## src/rtl/wb_trace_buffer.sv

```systemverilog
// ============================================================================
// Module      : wb_trace_buffer
// Description : Write-back trace FIFO. Captures {seq, inst, reg, data} records,
//               drains over valid/ready and flags a programmable result value.
//               Optional macro WB_TRACE_XZR_FILTER_EN ignores writes to reg 31.
// Revision    : 1.0 - initial release
// ============================================================================
`default_nettype none

module wb_trace_buffer #(
    parameter int WORD      = 64,
    parameter int INST_SIZE = 32,
    parameter int REG_W     = 5,
    parameter int DEPTH     = 16,
    parameter int SEQ_W     = 16
) (
    input  logic                   clk,
    input  logic                   rst,
    input  logic                   wb_valid,
    input  logic [INST_SIZE-1:0]   wb_inst,
    input  logic [REG_W-1:0]       wb_reg,
    input  logic [WORD-1:0]        wb_data,
    output logic                   out_valid,
    input  logic                   out_ready,
    output logic [SEQ_W-1:0]       out_seq,
    output logic [INST_SIZE-1:0]   out_inst,
    output logic [REG_W-1:0]       out_reg,
    output logic [WORD-1:0]        out_data,
    output logic [$clog2(DEPTH):0] level,
    output logic                   overflow,
    output logic [SEQ_W-1:0]       drop_cnt,
    input  logic                   match_en,
    input  logic [WORD-1:0]        match_value,
    output logic                   match_hit
);

    localparam int c_ADDR_W = $clog2(DEPTH);
    localparam int c_LVL_W  = c_ADDR_W + 1;
    localparam int c_REC_W  = SEQ_W + INST_SIZE + REG_W + WORD;
    localparam logic [c_LVL_W-1:0] c_FULL_LEVEL = c_LVL_W'(DEPTH);

    logic [c_REC_W-1:0]  r_mem [DEPTH];
    logic [c_ADDR_W-1:0] r_wr_ptr;
    logic [c_ADDR_W-1:0] r_rd_ptr;
    logic [c_LVL_W-1:0]  r_level;
    logic [SEQ_W-1:0]    r_seq;
    logic [SEQ_W-1:0]    r_drop_cnt;
    logic                r_overflow;
    logic                r_match_hit;

    logic                w_accept;
    logic                w_full;
    logic                w_empty;
    logic                w_pop;
    logic                w_push;
    logic                w_drop;
    logic [c_REC_W-1:0]  w_head;

`ifdef WB_TRACE_XZR_FILTER_EN
    // XZR writes are architecturally invisible, so they never reach the trace
    assign w_accept = wb_valid && (wb_reg != REG_W'(31));
`else
    assign w_accept = wb_valid;
`endif

    assign w_full  = (r_level == c_FULL_LEVEL);
    assign w_empty = (r_level == '0);
    assign w_pop   = !w_empty && out_ready;
    // A pop on the same edge frees the slot, so a full FIFO can still accept
    assign w_push  = w_accept && (!w_full || w_pop);
    assign w_drop  = w_accept && w_full && !w_pop;

    always_ff @(posedge clk) begin
        if (w_push) begin
            r_mem[r_wr_ptr] <= {r_seq, wb_inst, wb_reg, wb_data};
        end
    end

    always_ff @(posedge clk) begin
        if (rst) begin
            r_wr_ptr    <= '0;
            r_rd_ptr    <= '0;
            r_level     <= '0;
            r_seq       <= '0;
            r_drop_cnt  <= '0;
            r_overflow  <= 1'b0;
            r_match_hit <= 1'b0;
        end else begin
            if (w_push) begin
                r_wr_ptr <= r_wr_ptr + c_ADDR_W'(1);
            end
            if (w_pop) begin
                r_rd_ptr <= r_rd_ptr + c_ADDR_W'(1);
            end
            case ({w_push, w_pop})
                2'b10:   r_level <= r_level + c_LVL_W'(1);
                2'b01:   r_level <= r_level - c_LVL_W'(1);
                default: r_level <= r_level;
            endcase
            // Sequence advances on dropped records too, leaving visible gaps
            if (w_accept) begin
                r_seq <= r_seq + SEQ_W'(1);
            end
            if (w_drop) begin
                r_overflow <= 1'b1;
                if (r_drop_cnt != '1) begin
                    r_drop_cnt <= r_drop_cnt + SEQ_W'(1);
                end
            end
            r_match_hit <= w_accept && match_en && (wb_data == match_value);
        end
    end

    assign w_head = w_empty ? '0 : r_mem[r_rd_ptr];

    assign out_valid = !w_empty;
    assign {out_seq, out_inst, out_reg, out_data} = w_head;
    assign level     = r_level;
    assign overflow  = r_overflow;
    assign drop_cnt  = r_drop_cnt;
    assign match_hit = r_match_hit;

endmodule

`default_nettype wire
```

## config.mk

```make
export PLATFORM = asap7
export DESIGN_NAME = wb_trace_buffer
export DESIGN_NICKNAME = d
export VERILOG_FILES = /design/src/rtl/wb_trace_buffer.sv
export SDC_FILE = /design/constraint.sdc
export NUM_CORES = 2
export LEC_CHECK = 0
export ABC_AREA = 1
export BUFFER_PORTS_ARGS = -buffer_cell BUFx4_ASAP7_75t_R
export CORE_ASPECT_RATIO = 0.75
export CORE_UTILIZATION = 62
export CORNER = TC
export DETAILED_ROUTE_END_ITERATION = 12
export PLACE_DENSITY = 0.91
export SETUP_SLACK_MARGIN = 15.0
export SKIP_CTS_REPAIR_TIMING = 1
export SYNTH_ARGS = -nofsm -noshare
export SYNTH_HDL_FRONTEND = slang
export SYNTH_SLANG_ARGS = --single-unit
```

## constraint.sdc

```tcl
# times in ps, capacitances in fF
create_clock -name clk -period 470 [get_ports clk]
set_input_delay 47 -clock clk [delete_from_list [all_inputs] [get_ports clk]]
set_output_delay 47 -clock clk [all_outputs]
set_load 0.5 [all_outputs]
```

[Word level (Yosys, flattened, before mapping)]
Memories as Yosys holds them, arrays and structs flattened. A register that Yosys moved wholly into a read port is not among the register bits.
Cells that the tools add are included.
Operators by class
  multiplexer cells: 6
  eq/ne operators: 5
  $add $sub $neg: 6
  reduce and logical (&&, ||, !) cells: 13
Operator list (count)
  2-to-1 mux 117 bit: 1
  equality test 64 bit: 1
  adder 16 x 1 -> 16 bit (second input constant): 2
  != test 16 bit (second input constant): 1
  case mux 5 bit (2 select lines): 1
  adder 4 x 1 -> 4 bit (second input constant): 2
  2-to-1 mux 4 bit: 2
  logical AND 1 bit: 6
  adder 5 x 1 -> 5 bit (second input constant): 1
  equality test 5 bit (second input constant): 1
  logical NOT 5 bit: 1
  subtractor 5 x 1 -> 5 bit (second input constant): 1
  logical NOT 1 bit: 3
  equality test 2 x 1 -> 1 bit (second input constant): 1
  equality test 2 bit (second input constant): 1
  2-to-1 mux 1 bit: 2
  AND reduction 2 bit: 1
  nonzero test 2 bit: 1
  logical OR 1 bit: 1
Storage, ports and cells
  memories kept: 1
  bits in writable memories: 1872
  input port bits: 170
  register bits after elaboration: 47
  logic and storage cells: 38
Memory list
  r_mem: words 16, width 117, read ports 1, clocked after memory_dff 1, write ports 1, line 42  | logic [c_REC_W-1:0] r_mem [DEPTH];

[Depth between registers and ports, before layout]
  word-level depth: 7
  mapped depth: 12

[Worst setup path before layout]
No wires, ideal clock.
  kind: reg2reg
  start: reg r_level[3], in the netlist level[3]
  end: reg r_level[3], in the netlist level[3]
  path slack: 116.5 ps
  required time: 448.9 ps
  library setup time: 21.1 ps
  arrival: 332.4 ps
  path buffers: 1
  cell stages (with the launch flop): 13
  period minus slack after synthesis: 353.5 ps
  path through: DFFHQNx1 -> AND4x1 -> NAND2x1 -> AND3x1 -> BUFx2 -> FAx1 -> INVx1 -> FAx1 -> INVx1 -> AOI21x1 -> AO21x1 -> OAI21x1 -> AOI21x1
Between the ends
  word-level cells in the longest chain between the ends: 7
  elaborated cells between the ends (all ways): 13
  those cells by class: add/sub: 2; eq/ne: 3; mux: 1; reduce/logical: 7
RTL lines
  start, declared: line 45  | logic [c_LVL_W-1:0] r_level;
  start signal, assigned: line 96  | 2'b10: r_level <= r_level + c_LVL_W'(1);
  start signal, assigned: line 97  | 2'b01: r_level <= r_level - c_LVL_W'(1);
  start signal, assigned: line 98  | default: r_level <= r_level;
  logical NOT 5 bit *: line 67  | assign w_empty = (r_level == '0);
  logical NOT 1 bit *
  net out_valid: line 23  | output logic out_valid,
  logical AND 1 bit *: line 68  | assign w_pop = !w_empty && out_ready;
  logical OR 1 bit: line 70  | assign w_push = w_accept && (!w_full || w_pop);
  logical AND 1 bit: line 70
  equality test 2 x 1 -> 1 bit / equality test 2 bit (equally long branches): line 95  | case ({w_push, w_pop})
  case mux 5 bit (2 select lines) / nonzero test 2 bit (equally long branches)
Mark *: on every way through the listed nets, which the timed path passes. The rest lies on a longest branch.
A chain may end at the register's enable or synchronous reset.

==> results_dict.tcl <==
set metrics [dict create \
    status "finished, violations left" \
    violations "negative setup slack" \
    htree_num_levels 3 \
    finalSetupViolCount 157 \
    die_x_um 54.3 \
    leakagePower_nw 1490 \
    io_buffers 310 \
    maxSlewHeadroom_pct 12.6 \
    irDropWorstVdd_mv 5.95 \
    whs_path_depth 3 \
    cp_top_family "compound AO/OA/AOI/OAI gates" \
    grt_max_degree 174 \
    synth_nets 9931 \
    avgSynthCellArea_um2 0.130 \
    clockBufferDepth 3 \
    ys_top_cells_by_count "AO21x1 (2,699), DFFHQNx1 (1,923), OA21x2 (1,678)" \
    cp-start-kind "register" \
    cts_tree "built" \
    yosysWarnings 1 \
    synth_xor_area_share_pct 0.252 \
    grtUsageTotal_pct 15.1 \
    critPathRequiredTime_ps 423 \
    wl_per_cell_um 3.16 \
    slowest_stage "DFFHQNx3" \
    ys_seq_elements 1923 \
    clkSinkCount 1923 \
    antenna_cells 0 \
    io_pins 311 \
    vias 93800 \
    crit_chain "BUFx4f > BUFx10 > AO21x1 > AO21x1 > OA21x2 > AO221x1 > AOI21x1 > BUFx4" \
    core_um2 2030 \
    rows 144 \
    viasPerCell 9.07 \
    syn_area_um2 1270 \
    drc 0 \
    yosys-top-cells-area "DFFHQNx1 (44%), AO21x1 (19%), OA21x2 (13%)" \
    wirelength_um 32700 \
    ys_types 35 \
    rsz0062_at_grt "yes" \
    nets 9994 \
    synthAdderAreaFrac_pct 0.0321 \
    final_cell_count_no_fill 10300 \
    clkLatencyLatePin_ps 105 \
    cts_root_buf "BUFx16f" \
    path_buf_inv 3 \
    die_area_um2 2240 \
    drive_gt1_share_pct 29.6 \
    grt_overflow_total 0 \
    cts_buffers 95 \
    die_y_um 41.2 \
    max-cap-violations 0 \
    reg2regPathDepth 8 \
    fin_crit_ps 541 \
    fin_skew_ps 12.5 \
    drtPass1Iterations 4 \
    ant_nets 0 \
    hold_viol_final 0 \
    start_util_pct 62.6 \
    synth_top_area_cell "DFFHQNx1" \
    slowest_delay_ps 89 \
    path_clk_slew_ps 31 \
    cp.depth 8 \
    synth_comb_area_leader "compound AO/OA/AOI/OAI gates" \
    grt_pass1_vias 80600 \
    worstPathMaxFanout 123 \
    yosys_most_used_dff "DFFHQNx1" \
    gp_congestion 0.581 \
    post-synth-top-count-cell "AO21x1" \
    worstPathArrival_ps 494 \
    fmax_mhz 1850 \
    tightest_slew_ps 280 \
    synthCells 9759 \
    synth-simple-area-share_pct 14.7 \
    p_per_area_nw_per_um2 10400 \
    crit_path_frequent_cell "AO21x1" \
    dpl.hpwl_um 17400 \
    slew_viol_final 0 \
    cp-end-kind "output pin" \
    worst-setup-path-type "reg2out" \
    async_flop_share_pct 0 \
    place_inst 9769 \
    pre_cts_slack_ps 43.8 \
    fin_ws_ps -71.1 \
    drt_first_iter_violations 2437 \
    syn_to_final_growth_pct 9.07 \
    hold_path_class "in2reg" \
    fin_crit_sh_pct 115 \
    yosys.area.top_type_share_pct 44.1 \
    seq_area_frac_synth_pct 44.1 \
    grt_pass1_wl_um 44300 \
    synth_compound_area_share_pct 34.4 \
]
## final cells by class
type	instances	area, um2
Fill cell	8303	645
Inverter	120	5.96
Sequential cell	1923	561
Multi-Input combinational cell	6742	628
Tap cell	434	12.7
Clock buffer	147	53.0
Timing Repair Buffer	938	123
Timing Repair inverter	2	0.204
Clock inverter	30	4.24
## layer usage
metal	global-route usage, %	vias to the layer above	wire length [um]
M1	-	33200	-
M6	0	6	20
M4	4.13	740	6210
M5	2.46	14	758
M3	30.0	9490	15500
M2	37.1	50300	10200
M7	0.160	-	43
## power by group
group | internal (mW) | leakage (nW) | total [mW] | switching [mW]
clock network | 2.56 | 89.6 | 4.33 | 1.77
logic | 2.26 | 990 | 4.09 | 1.83
registers | 5.65 | 415 | 5.99 | 0.336
## sequential cells by signal, summed over array words and instances, names as in the netlist, named ones only
name and count:
level 5, r_mem 1872, r_rd_ptr 4, drop_cnt 16
overflow 1, r_wr_ptr 4, match_hit 1, r_seq 16
## worst min-delay path, stage by stage
cell and delay [ps]:
BUFx2 17, BUFx4 35, OA21x2 29
## cells by family after synthesis
group / count (synthesis)
AO/OA/AOI/OAI: 4613
XOR/XNOR: 20
adder cells (fa/ha/maj): 2
buffers and inverters: 1094
flip-flops: 1923
AND/OR/NAND/NOR: 2107
## metrics by stage
step | hold slack, ps | TNS (ps) | power, mW | utilization, % | area, um2
finish | 1.74 | -5850 | 14.4 | 68.3 | 1390
global route | -1.54 | -7227 | 14.6 | 68.3 | 1390
CTS | -35.3 | -7510 | 13.7 | 65.3 | 1330
detailed placement | 54.1 | 0 | 9.60 | 62.5 | 1270
global placement | 53.6 | 0 | 9.55 | 62.5 | 1270
floorplan | 52.1 | 0 | 8.83 | - | 1270
## cells in the final DEF, fill, tap and decap left out, types with 44 or more instances in the layout
cell / count
AND2x2: 71
AO21x1: 2699
AOI21x1: 146
BUFx12f: 81
BUFx16f: 44
BUFx2: 207
BUFx24: 118
BUFx3: 128
BUFx4: 241
BUFx4f: 112
BUFx6f: 111
DFFHQNx1: 1919
INVx1: 111
NAND2x1: 1664
NOR2x1: 276
OA21x2: 1678
## path summary, 6_finish.rpt
kind	from	to	slack [ps]
min reg2reg	drop_cnt[15]$_SDFFE_PP0P_	drop_cnt[15]$_SDFFE_PP0P_	55
min	wb_data[8]	r_mem[11][8]$_DFFE_PP_	2
max reg2reg	level[3]$_SDFFE_PP0P_	r_mem[2][31]$_DFFE_PP_	-14
max	register	out_data[22]	-71
(Power assumes the default switching activity.)
